`src/rtl/multicycle_controller_if.sv`:
```
// Control/status bundle between the multi-cycle MIPS FSM and its datapath.
// Pure wiring, no latency of its own.
// Backpressure: mem_ready from the memory stalls the FSM in its memory states.
interface multicycle_controller_if;
  // datapath -> controller
  logic [5:0] opcode;
  logic [5:0] funct;
  logic       zero;
  logic       mem_ready;

  // controller -> datapath
  logic       iord;
  logic       mem_read;
  logic       mem_write;
  logic       ir_write;
  logic       reg_dst;
  logic       mem_to_reg;
  logic       reg_write;
  logic       alu_src_a;
  logic [1:0] alu_src_b;
  logic [3:0] alu_control;
  logic [1:0] pc_src;
  logic       pc_write;
  logic       illegal_op;
  logic       mem_err;
  logic       instr_retired;
  logic [3:0] state_out;

  modport master (
    input  opcode, funct, zero, mem_ready,
    output iord, mem_read, mem_write, ir_write, reg_dst, mem_to_reg, reg_write,
           alu_src_a, alu_src_b, alu_control, pc_src, pc_write, illegal_op,
           mem_err, instr_retired, state_out
  );

  modport slave (
    output opcode, funct, zero, mem_ready,
    input  iord, mem_read, mem_write, ir_write, reg_dst, mem_to_reg, reg_write,
           alu_src_a, alu_src_b, alu_control, pc_src, pc_write, illegal_op,
           mem_err, instr_retired, state_out
  );
endinterface

```
`src/rtl/multicycle_controller.sv`:
```
// Multi-cycle MIPS control FSM: sequences fetch/decode/execute over a shared ALU and unified memory.
// Latency: R/addi/sw 4 cycles, lw 5, beq/j 3 (with mem_ready=1); each memory state adds one cycle per stall.
// Backpressure: FETCH/MEMRD/MEMWR hold their requests until mem_ready; TIMEOUT stalled cycles -> HALT + sticky mem_err.
module multicycle_controller #(
  parameter int TIMEOUT = 15
) (
  input  logic                    CLK,
  input  logic                    Reset,
  multicycle_controller_if.master bus
);

  localparam int CW = (TIMEOUT > 0) ? $clog2(TIMEOUT + 1) : 1;

  localparam logic [5:0] OP_RTYPE = 6'b000000;
  localparam logic [5:0] OP_LW    = 6'b100011;
  localparam logic [5:0] OP_SW    = 6'b101011;
  localparam logic [5:0] OP_BEQ   = 6'b000100;
  localparam logic [5:0] OP_ADDI  = 6'b001000;
  localparam logic [5:0] OP_J     = 6'b000010;

  localparam logic [5:0] FN_ADD = 6'b100000;
  localparam logic [5:0] FN_SUB = 6'b100010;
  localparam logic [5:0] FN_AND = 6'b100100;
  localparam logic [5:0] FN_OR  = 6'b100101;
  localparam logic [5:0] FN_SLT = 6'b101010;

  localparam logic [3:0] ALU_ADD = 4'b0010;
  localparam logic [3:0] ALU_SUB = 4'b0110;
  localparam logic [3:0] ALU_AND = 4'b0000;
  localparam logic [3:0] ALU_OR  = 4'b0001;
  localparam logic [3:0] ALU_SLT = 4'b0111;

  typedef enum logic [3:0] {
    S_IDLE   = 4'd0,
    S_FETCH  = 4'd1,
    S_DECODE = 4'd2,
    S_MEMADR = 4'd3,
    S_MEMRD  = 4'd4,
    S_MEMWB  = 4'd5,
    S_MEMWR  = 4'd6,
    S_EXEC   = 4'd7,
    S_ALUWB  = 4'd8,
    S_BRANCH = 4'd9,
    S_ADDIEX = 4'd10,
    S_ADDIWB = 4'd11,
    S_JUMP   = 4'd12,
    S_HALT   = 4'd15
  } state_t;

  // State-decoded (Moore) part of the control word; registered alongside the state.
  typedef struct packed {
    logic       iord;
    logic       mem_read;
    logic       mem_write;
    logic       reg_dst;
    logic       mem_to_reg;
    logic       reg_write;
    logic       alu_src_a;
    logic [1:0] alu_src_b;
    logic [3:0] alu_control;
    logic [1:0] pc_src;
    logic       pc_write;
  } ctrl_t;

  state_t          state;
  state_t          nxt;
  ctrl_t           ctrl_q;
  logic [CW-1:0]   wait_cnt;
  logic            mem_err_q;
  logic            mem_wait;
  logic            timeout_hit;
  logic            ir_write_m;
  logic            pc_write_m;
  logic            illegal_m;
  logic            retire_m;

  function automatic logic funct_ok(input logic [5:0] fn);
    return (fn == FN_ADD) || (fn == FN_SUB) || (fn == FN_AND) ||
           (fn == FN_OR)  || (fn == FN_SLT);
  endfunction

  // Unsupported functs fall back to add so the ALU still sees a defined op.
  function automatic logic [3:0] funct_alu(input logic [5:0] fn);
    logic [3:0] a;
    case (fn)
      FN_ADD:  a = ALU_ADD;
      FN_SUB:  a = ALU_SUB;
      FN_AND:  a = ALU_AND;
      FN_OR:   a = ALU_OR;
      FN_SLT:  a = ALU_SLT;
      default: a = ALU_ADD;
    endcase
    return a;
  endfunction

  // Control word for a state. funct is only consulted for EXEC; the IR is
  // already loaded when DECODE hands over, so it is stable at that edge.
  function automatic ctrl_t state_ctrl(input state_t s, input logic [5:0] fn);
    ctrl_t c;
    c = '0;
    case (s)
      S_FETCH: begin
        c.mem_read    = 1'b1;
        c.alu_src_b   = 2'b01;
        c.alu_control = ALU_ADD;
      end
      S_DECODE: begin
        c.alu_src_b   = 2'b11;
        c.alu_control = ALU_ADD;
      end
      S_MEMADR, S_ADDIEX: begin
        c.alu_src_a   = 1'b1;
        c.alu_src_b   = 2'b10;
        c.alu_control = ALU_ADD;
      end
      S_MEMRD: begin
        c.iord     = 1'b1;
        c.mem_read = 1'b1;
      end
      S_MEMWB: begin
        c.mem_to_reg = 1'b1;
        c.reg_write  = 1'b1;
      end
      S_MEMWR: begin
        c.iord      = 1'b1;
        c.mem_write = 1'b1;
      end
      S_EXEC: begin
        c.alu_src_a   = 1'b1;
        c.alu_control = funct_alu(fn);
      end
      S_ALUWB: begin
        c.reg_dst   = 1'b1;
        c.reg_write = 1'b1;
      end
      S_BRANCH: begin
        c.alu_src_a   = 1'b1;
        c.alu_control = ALU_SUB;
        c.pc_src      = 2'b01;
      end
      S_ADDIWB: begin
        c.reg_write = 1'b1;
      end
      S_JUMP: begin
        c.pc_src   = 2'b10;
        c.pc_write = 1'b1;
      end
      default: c = '0;
    endcase
    return c;
  endfunction

  assign mem_wait    = (state == S_FETCH) || (state == S_MEMRD) || (state == S_MEMWR);
  // A completing access in the last allowed cycle wins over the timeout.
  assign timeout_hit = (TIMEOUT != 0) && mem_wait && !bus.mem_ready &&
                       (wait_cnt == CW'(TIMEOUT));

  // Next-state selection plus the input-dependent (Mealy) strobes.
  always_comb begin
    nxt        = state;
    ir_write_m = 1'b0;
    pc_write_m = 1'b0;
    illegal_m  = 1'b0;
    retire_m   = 1'b0;
    case (state)
      S_IDLE: nxt = S_FETCH;
      S_FETCH: begin
        if (bus.mem_ready) begin
          ir_write_m = 1'b1;
          pc_write_m = 1'b1;
          nxt        = S_DECODE;
        end else if (timeout_hit) begin
          nxt = S_HALT;
        end
      end
      S_DECODE: begin
        case (bus.opcode)
          OP_RTYPE:     nxt = S_EXEC;
          OP_LW, OP_SW: nxt = S_MEMADR;
          OP_BEQ:       nxt = S_BRANCH;
          OP_ADDI:      nxt = S_ADDIEX;
          OP_J:         nxt = S_JUMP;
          default: begin
            illegal_m = 1'b1;
            nxt       = S_FETCH;
          end
        endcase
      end
      S_MEMADR: nxt = (bus.opcode == OP_LW) ? S_MEMRD : S_MEMWR;
      S_MEMRD: begin
        if (bus.mem_ready)  nxt = S_MEMWB;
        else if (timeout_hit) nxt = S_HALT;
      end
      S_MEMWB: begin
        retire_m = 1'b1;
        nxt      = S_FETCH;
      end
      S_MEMWR: begin
        if (bus.mem_ready) begin
          retire_m = 1'b1;
          nxt      = S_FETCH;
        end else if (timeout_hit) begin
          nxt = S_HALT;
        end
      end
      S_EXEC: begin
        if (funct_ok(bus.funct)) begin
          nxt = S_ALUWB;
        end else begin
          illegal_m = 1'b1;
          nxt       = S_FETCH;
        end
      end
      S_ALUWB, S_ADDIWB, S_JUMP: begin
        retire_m = 1'b1;
        nxt      = S_FETCH;
      end
      S_BRANCH: begin
        pc_write_m = bus.zero;
        retire_m   = 1'b1;
        nxt        = S_FETCH;
      end
      S_ADDIEX: nxt = S_ADDIWB;
      S_HALT:   nxt = S_HALT;
      default:  nxt = S_IDLE;
    endcase
  end

  // State, wait counter, sticky error and the registered Moore control word.
  always_ff @(posedge CLK or posedge Reset) begin
    if (Reset) begin
      state     <= S_IDLE;
      ctrl_q    <= '0;
      wait_cnt  <= '0;
      mem_err_q <= 1'b0;
    end else begin
      state  <= nxt;
      ctrl_q <= state_ctrl(nxt, bus.funct);
      if (nxt != state) begin
        wait_cnt <= '0;
      end else if ((TIMEOUT != 0) && mem_wait && !bus.mem_ready) begin
        wait_cnt <= wait_cnt + 1'b1;
      end
      if (timeout_hit) begin
        mem_err_q <= 1'b1;
      end
    end
  end

  assign bus.iord          = ctrl_q.iord;
  assign bus.mem_read      = ctrl_q.mem_read;
  assign bus.mem_write     = ctrl_q.mem_write;
  assign bus.ir_write      = ir_write_m;
  assign bus.reg_dst       = ctrl_q.reg_dst;
  assign bus.mem_to_reg    = ctrl_q.mem_to_reg;
  assign bus.reg_write     = ctrl_q.reg_write;
  assign bus.alu_src_a     = ctrl_q.alu_src_a;
  assign bus.alu_src_b     = ctrl_q.alu_src_b;
  assign bus.alu_control   = ctrl_q.alu_control;
  assign bus.pc_src        = ctrl_q.pc_src;
  assign bus.pc_write      = ctrl_q.pc_write | pc_write_m;
  assign bus.illegal_op    = illegal_m;
  assign bus.mem_err       = mem_err_q;
  assign bus.instr_retired = retire_m;
  assign bus.state_out     = state;

endmodule

```
`src/flat_wrapper.sv`:
```
// flat-port wrapper written by rule: the top's interface ports become plain ports
module multicycle_controller_flat 
#(
  parameter int TIMEOUT = 15
)
  (CLK, Reset, bus_opcode, bus_funct, bus_zero, bus_mem_ready, bus_iord, bus_mem_read, bus_mem_write, bus_ir_write, bus_reg_dst, bus_mem_to_reg, bus_reg_write, bus_alu_src_a, bus_alu_src_b, bus_alu_control, bus_pc_src, bus_pc_write, bus_illegal_op, bus_mem_err, bus_instr_retired, bus_state_out);
  multicycle_controller_if bus_i ();
  input  logic CLK;
  input  logic Reset;
  input wire logic [$bits(bus_i.opcode)-1:0] bus_opcode;
  input wire logic [$bits(bus_i.funct)-1:0] bus_funct;
  input wire logic [$bits(bus_i.zero)-1:0] bus_zero;
  input wire logic [$bits(bus_i.mem_ready)-1:0] bus_mem_ready;
  output wire logic [$bits(bus_i.iord)-1:0] bus_iord;
  output wire logic [$bits(bus_i.mem_read)-1:0] bus_mem_read;
  output wire logic [$bits(bus_i.mem_write)-1:0] bus_mem_write;
  output wire logic [$bits(bus_i.ir_write)-1:0] bus_ir_write;
  output wire logic [$bits(bus_i.reg_dst)-1:0] bus_reg_dst;
  output wire logic [$bits(bus_i.mem_to_reg)-1:0] bus_mem_to_reg;
  output wire logic [$bits(bus_i.reg_write)-1:0] bus_reg_write;
  output wire logic [$bits(bus_i.alu_src_a)-1:0] bus_alu_src_a;
  output wire logic [$bits(bus_i.alu_src_b)-1:0] bus_alu_src_b;
  output wire logic [$bits(bus_i.alu_control)-1:0] bus_alu_control;
  output wire logic [$bits(bus_i.pc_src)-1:0] bus_pc_src;
  output wire logic [$bits(bus_i.pc_write)-1:0] bus_pc_write;
  output wire logic [$bits(bus_i.illegal_op)-1:0] bus_illegal_op;
  output wire logic [$bits(bus_i.mem_err)-1:0] bus_mem_err;
  output wire logic [$bits(bus_i.instr_retired)-1:0] bus_instr_retired;
  output wire logic [$bits(bus_i.state_out)-1:0] bus_state_out;
  assign bus_i.opcode = bus_opcode;
  assign bus_i.funct = bus_funct;
  assign bus_i.zero = bus_zero;
  assign bus_i.mem_ready = bus_mem_ready;
  assign bus_iord = bus_i.iord;
  assign bus_mem_read = bus_i.mem_read;
  assign bus_mem_write = bus_i.mem_write;
  assign bus_ir_write = bus_i.ir_write;
  assign bus_reg_dst = bus_i.reg_dst;
  assign bus_mem_to_reg = bus_i.mem_to_reg;
  assign bus_reg_write = bus_i.reg_write;
  assign bus_alu_src_a = bus_i.alu_src_a;
  assign bus_alu_src_b = bus_i.alu_src_b;
  assign bus_alu_control = bus_i.alu_control;
  assign bus_pc_src = bus_i.pc_src;
  assign bus_pc_write = bus_i.pc_write;
  assign bus_illegal_op = bus_i.illegal_op;
  assign bus_mem_err = bus_i.mem_err;
  assign bus_instr_retired = bus_i.instr_retired;
  assign bus_state_out = bus_i.state_out;
  multicycle_controller #(.TIMEOUT(TIMEOUT)) u_core (.CLK(CLK), .Reset(Reset), .bus(bus_i));
endmodule
```
`config.mk`:
```
export PLATFORM = asap7
export DESIGN_NAME = multicycle_controller_flat
export DESIGN_NICKNAME = d
export VERILOG_FILES = /design/src/rtl/multicycle_controller_if.sv /design/src/rtl/multicycle_controller.sv /design/src/flat_wrapper.sv
export SDC_FILE = /design/constraint.sdc
export NUM_CORES = 1
export LEC_CHECK = 0
export ABC_AREA = 1
export BUFFER_PORTS_ARGS = -buffer_cell BUFx2_ASAP7_75t_R
export CORE_UTILIZATION = 61
export CORNER = BC
export CTS_CLUSTER_DIAMETER = 5
export DETAILED_ROUTE_END_ITERATION = 10
export MAX_ROUTING_LAYER = M5
export PLACE_DENSITY = 0.93
export SYNTH_ARGS = -nofsm -noshare
export SYNTH_HDL_FRONTEND = slang
export SYNTH_SLANG_ARGS = --single-unit
export TNS_END_PERCENT = 20
```
`constraint.sdc`:
```
# times in ps, capacitances in fF
create_clock -name CLK -period 450 [get_ports CLK]
set_input_delay 22.5 -clock CLK [delete_from_list [all_inputs] [get_ports CLK]]
set_output_delay 22.5 -clock CLK [all_outputs]
set_load 2 [all_outputs]
```
==> flow_metrics.py, run 1 <==
metrics = {
    "outcome": {
        "status": "complete, no violations",
    },
    "global_routing": {
        "grt_usage": 0.103,
        "grt_start_max_net_pins": 24,
        "grt_pass1_wl_um": 805,
        "grt_overflow": 0,
        "grt_pass1_vias": 1853,
    },
    "cts": {
        "cts_tree": "built",
        "htree_levels": 1,
        "cts_setup_buffers": 0,
        "cts_num_sinks": 23,
        "cts_inserted_buffers": 3,
        "cts_root_buffer": "BUFx2",
        "clkLatencyLatePin_ps": 35,
        "path_clk_slew_ps": 27,
        "cts_hold_buf": 0,
        "ctsResizeCount": 0,
        "cts_buffer_depth": 2,
    },
    "sta": {
        "final.setup.worst_slack_ps": 174,
        "worst_pin_slew_ps": 136,
        "fmax_ghz": 3.62,
        "finalSetupTns_ps": 0,
        "hold_viol_final": 0,
        "clock_skew_ps": 3.36,
        "slew_violations": 0,
        "fin_crit_sh": 0.614,
        "rsz0062_at_grt": "no",
        "hold_slack_ps": 16.0,
        "period_minus_slack_ps": 276,
        "setup_viol": 0,
        "worst_slew_margin_rel": 0.576,
    },
    "routing": {
        "drcViolationCount": 0,
        "viasPerCell": 5.63,
        "drt-pass1-iter-count": 3,
        "num_vias": 1914,
        "wire_per_inst_um": 1.38,
        "wirelength_um": 469,
        "drtIter0Drc": 29,
        "detail-route-antenna-nets": 0,
    },
    "flow_run": {
        "drv_cap": 0,
    },
    "place": {
        "dp.cells": 336,
        "dp_slack_ps": 180,
        "gp_congestion": 0.530,
        "hpwlAfterDp_um": 419,
        "portBuffers": 38,
        "dpl_cell_area_sq_um": 33.8,
    },
    "synthesis": {
        "synth_seq_cells": 23,
        "ys_seq_area_frac": 0.296,
        "syn-instance-count": 231,
        "yosys-top-cells-area": "DFFASRHQNx1 30%, NAND2x1 7.7%, NOR2x2 7.4%, NOR2x1 7.1%, INVx1 6.1%",
        "yosysUniqueCellTypes": 35,
        "syn_area_per_cell_sq_um": 0.128,
        "syn_area_sq_um": 29.5,
        "yosys.area.top_type_share": 0.296,
        "yosysWarnings": 1,
        "synth_area_leader_cell": "DFFASRHQNx1",
    },
    "layout": {
        "antenna_cells": 0,
        "drive_gt1_frac": 0.338,
        "nFillCells": 270,
        "area_growth_pct": 15.8,
        "final_cell_mix": "42 x BUFx2, 41 x INVx1, 26 x NAND2x1, 24 x NOR2x1",
        "nets": 307,
        "final_common_cell": "BUFx2",
        "utilization": 0.732,
        "finalInstanceArea_sq_um": 34.1,
        "finalNonFillerCells": 340,
    },
    "die": {
        "start_util": 0.632,
        "fp.dieW_um": 8.95,
        "core_area_sq_um": 46.7,
        "io_pins": 40,
        "die_h_um": 8.95,
        "rows": 25,
        "die_area_sq_um": 80.1,
    },
    "hold_path": {
        "hp-class": "in -> reg",
        "min_to": "u_core.bus.mem_err",
        "min_from": "bus_mem_ready",
        "hold_path_depth": 4,
    },
    "worst_setup_path": {
        "path_class": "reg -> reg",
        "r2r_end": "u_core.bus.alu_src_a",
        "crit_path_end_kind": "register",
        "cp_max_fo": 8,
        "r2r_slack_ps": 174,
        "r2r_cells": 12,
        "r2r_start": "u_core.bus.state_out[0]",
        "arrival_ps": 298,
        "required_ps": 472,
        "cp-start-kind": "register",
    },
    "power_and_ir_drop": {
        "vdd_drop_max_uv": 923,
        "power.density_mw_per_mm2": 2800,
        "leakage_nw": 20.2,
        "p_total_mw": 0.0957,
    },
}
[layout make-up]
type,instances,area [sq um],share of cell area
multi-input combinational,147,17.1,0.501
sequential,23,8.72,0.255
timing repair buffer,38,2.77,0.0812
inverter,54,2.76,0.0807
tap,50,1.46,0.0427
tie,24,1.05,0.0308
clock buffer,4,0.292,0.00854
[cell usage after synthesis]
master,instances
AND2x2,5
AND2x4,3
AND3x1,5
AND4x1,1
AO21x1,5
AO221x1,1
AO32x1,1
AOI21x1,7
AOI22x1,1
BUFx12f,2
BUFx2,2
BUFx6f,1
DFFASRHQNx1,23
INVx1,41
INVx2,7
INVx3,3
INVx4,1
INVx5,1
INVx8,1
NAND2x1,26
NAND2x2,12
NAND3x1,9
NOR2x1,24
NOR2x2,15
NOR3x1,7
OA21x2,4
OAI21x1,11
OAI22x1,3
OR3x1,1
OR4x1,1
TIEHIx1,1
TIELOx1,1
XNOR2x2,1
XOR2x1,1
XOR2x2,3
[layer usage]
metal / wire [um] / GRT usage / vias up
M1: - / - / 790
M2: 163 / 0.168 / 1025
M3: 251 / 0.176 / 77
M4: 34 / 0.0142 / 22
M5: 19 / 0.0236 / 0
M6: 0 / - / 0
M7: 0 / - / -
[where the power goes]
| part | internal, mW | switching [mW] |
|---|---|---|
| combinational | 0.00440 | 0.0113 |
| clock | 0.0119 | 0.0218 |
| sequential | 0.0463 | 0 |
[worst max-delay path by stage]
stage | startpoint | to | slack [ps] | cells after the start
after floorplan | u_core.bus.state_out[2] | u_core.bus.alu_control[1] | 217 | 12
after global placement | u_core.bus.state_out[0] | u_core.bus.alu_src_a | 181 | 12
after detailed placement | u_core.bus.state_out[0] | u_core.bus.alu_src_a | 180 | 12
after CTS | u_core.bus.state_out[0] | u_core.bus.alu_src_a | 174 | 12
after global routing | u_core.bus.state_out[0] | u_core.bus.alu_src_a | 163 | 12
final | u_core.bus.state_out[0] | u_core.bus.alu_src_a | 174 | 12
[kinds of logic (layout without fill, tap and decap cells)]
| family | Yosys count | count (layout) | share of synthesized area |
|---|---|---|---|
| compound gates | 33 | 33 | 0.129 |
| xor+xnor | 5 | 5 | 0.0277 |
| buf+inv | 59 | 96 | 0.121 |
| flops | 23 | 23 | 0.296 |
| other cells | 2 | 24 | 0.00297 |
| simple gates | 109 | 109 | 0.424 |
[critical path: stages (launching register included)]
cell and delay (ps):
DFFASRHQNx1 90, NOR2x1 24, NAND2x2 24, INVx2 11, NOR2x1 9, NAND2x1 10
NOR2x2 10, NAND2x2 14, AOI21x1 19, NAND3x1 10, NAND2x1 17, INVx2 10
NAND2x1 10
Power figures use the tool's default switching activity.
==> run 2: changes to the inputs <==
CORE_UTILIZATION = 51   (was 61)
PLACE_DENSITY = 0.84   (was 0.93)
clock period = 240 ps   (was 450 ps; I/O delays follow)
==> run 2 against run 1 <==
The run now ends with negative setup slack unresolved; largest power group is now clock; combinational power is 88% higher; critical path type unchanged; sequential cell count unchanged; critical path depth is 2 higher; largest cell class unchanged.
==> flow_metrics.py, run 2 (synthesized netlist as in run 1, its figures left out) <==
metrics = {
    "outcome": {
        "status": "finished, violations left",
        "violations": "negative setup slack",
    },
    "die": {
        "start_util": 0.535,
        "io_pins": 40,
        "rows": 27,
        "fp.dieW_um": 9.60,
        "die_area_sq_um": 92.2,
        "core_area_sq_um": 55.1,
        "die_h_um": 9.60,
    },
    "sta": {
        "slew_violations": 0,
        "worst_pin_slew_ps": 144,
        "hold_slack_ps": 6.13,
        "clock_skew_ps": 3.39,
        "period_minus_slack_ps": 242,
        "setup_viol": 1,
        "fmax_ghz": 4.13,
        "fin_crit_sh": 1.01,
        "rsz0062_at_grt": "yes",
        "final.setup.worst_slack_ps": -2.38,
        "hold_viol_final": 0,
        "worst_slew_margin_rel": 0.550,
    },
    "layout": {
        "area_growth_pct": 22.6,
        "regArea_sq_um": 8.72,
        "multi_input_area_sq_um": 17.1,
        "utilization": 0.655,
        "final_cell_mix": "41 x INVx1, 41 x BUFx2, 26 x NAND2x1, 24 x NOR2x1",
        "nFillCells": 268,
        "drive_gt1_frac": 0.373,
        "nets": 323,
        "antenna_cells": 0,
    },
    "worst_setup_path": {
        "r2r_end": "u_core.bus.alu_control[1]",
        "arrival_ps": 266,
        "crit_path_end_kind": "register",
        "r2r_start": "u_core.bus.state_out[3]",
        "critPathCapture": "u_core.bus.alu_control[1]",
        "r2r_slack_ps": -2,
        "path_class": "reg -> reg",
        "r2r_cells": 14,
        "required_ps": 264,
        "cp_max_fo": 7,
        "setup.worst_path.start": "u_core.bus.state_out[3]",
        "cp-start-kind": "register",
    },
    "routing": {
        "m4_length_um": 49,
        "dr_wl_m3_um": 278,
        "num_vias": 2052,
        "detail-route-antenna-nets": 0,
        "wirelength_um": 541,
        "wire_per_inst_um": 1.50,
        "drcViolationCount": 0,
        "drt-pass1-iter-count": 4,
        "wl_m2_um": 192,
        "viasPerCell": 5.70,
        "drtIter0Drc": 30,
    },
    "flow_run": {
        "drv_cap": 0,
    },
    "power_and_ir_drop": {
        "vdd_drop_max_uv": 2450,
        "power.density_mw_per_mm2": 5740,
        "leakage_nw": 22.7,
    },
    "global_routing": {
        "grt_overflow": 0,
        "grt_pass1_wl_um": 859,
        "grt_usage": 0.0965,
        "grt_pass1_vias": 1925,
        "grt_start_max_net_pins": 24,
    },
    "cts": {
        "cts_buffer_depth": 2,
        "cts_tree": "built",
        "cts_root_buffer": "BUFx2",
        "clkLatencyLatePin_ps": 36,
        "htree_levels": 1,
        "path_clk_slew_ps": 30,
        "cts_num_sinks": 23,
        "cts_hold_buf": 0,
        "cts_inserted_buffers": 3,
    },
    "place": {
        "hpwlAfterDp_um": 451,
        "portBuffers": 38,
        "gp_congestion": 0.628,
    },
    "hold_path": {
        "hp-class": "in -> async",
    },
}
run 2: cell types whose count changed in the layout (fill, tap and decap cells not counted), sizes merged:
cell | before | now
BUF | 42 | 58
run 2: final cells by class:
type	instances	share of cell area
sequential	23	0.241
clock buffer	4	0.0125
multi-input combinational	147	0.473
tie	24	0.0291
inverter	54	0.0767
tap	54	0.0436
timing repair buffer	54	0.124
run 2: through the flow:
step	setup TNS [ps]	instance area (sq um)	std cells	power [mW]	setup slack [ps]
finish	-2.38	36.1	360	0.207	-2.38
global route	-20.7	36.1	360	0.211	-8.54
CTS	0	35.3	352	0.207	0.881
detailed placement	0	34.8	347	0.119	3.44
global placement	0	34.8	347	0.119	7.37
floorplan	0	30.4	253	0.109	7.10
run 2: where the power goes:
part | internal [mW] | switching (mW) | total, mW
logic | 0.00825 | 0.0212 | 0.0295
clock network | 0.0454 | 0.0455 | 0.0909
registers | 0.0868 | 0 | 0.0868
total | 0.141 | 0.0667 | 0.207
run 2: metal layers:
metal  GRT usage  share of wire  vias to the layer above
M4        0.0137          0.091                       24
M7             -              0                        -
M6             -              0                        0
M3         0.156           0.51                      101
M2         0.166           0.35                     1104
M5        0.0229          0.037                        0
M1             -              -                      823
run 2: worst max-delay path, cell delays in order (launching register included):
cell         delay, ps
DFFASRHQNx1         46
BUFx6f              18
INVx5                7
NOR2x2              10
BUFx6f              15
NAND2x1              8
OAI21x1             10
INVx1               11
NAND2x1             11
NOR2x1              18
INVx1               13
OAI21x1             17
OAI21x1             23
NOR2x2              12
NAND2x2              8
run 2: how the worst min path moves through the flow:
stage                       startpoint                        end  slack, ps  cells after the start
floorplan                        Reset  u_core.bus.alu_control[0]         30                      1
global placement    u_core.bus.mem_err         u_core.bus.mem_err         42                      1
detailed placement  u_core.bus.mem_err         u_core.bus.mem_err         42                      1
CTS                      bus_mem_ready         u_core.bus.mem_err          6                      4
global route             bus_mem_ready         u_core.bus.mem_err          7                      4
finish                           Reset         u_core.wait_cnt[2]          6                      2
run 2: what timing repair did:
action,4_1_cts,5_1_grt
endpoints found under the setup margin,3,8
gates resized for setup,0,3
setup buffers,1,8
gates cloned,0,0
pin swaps,1,9
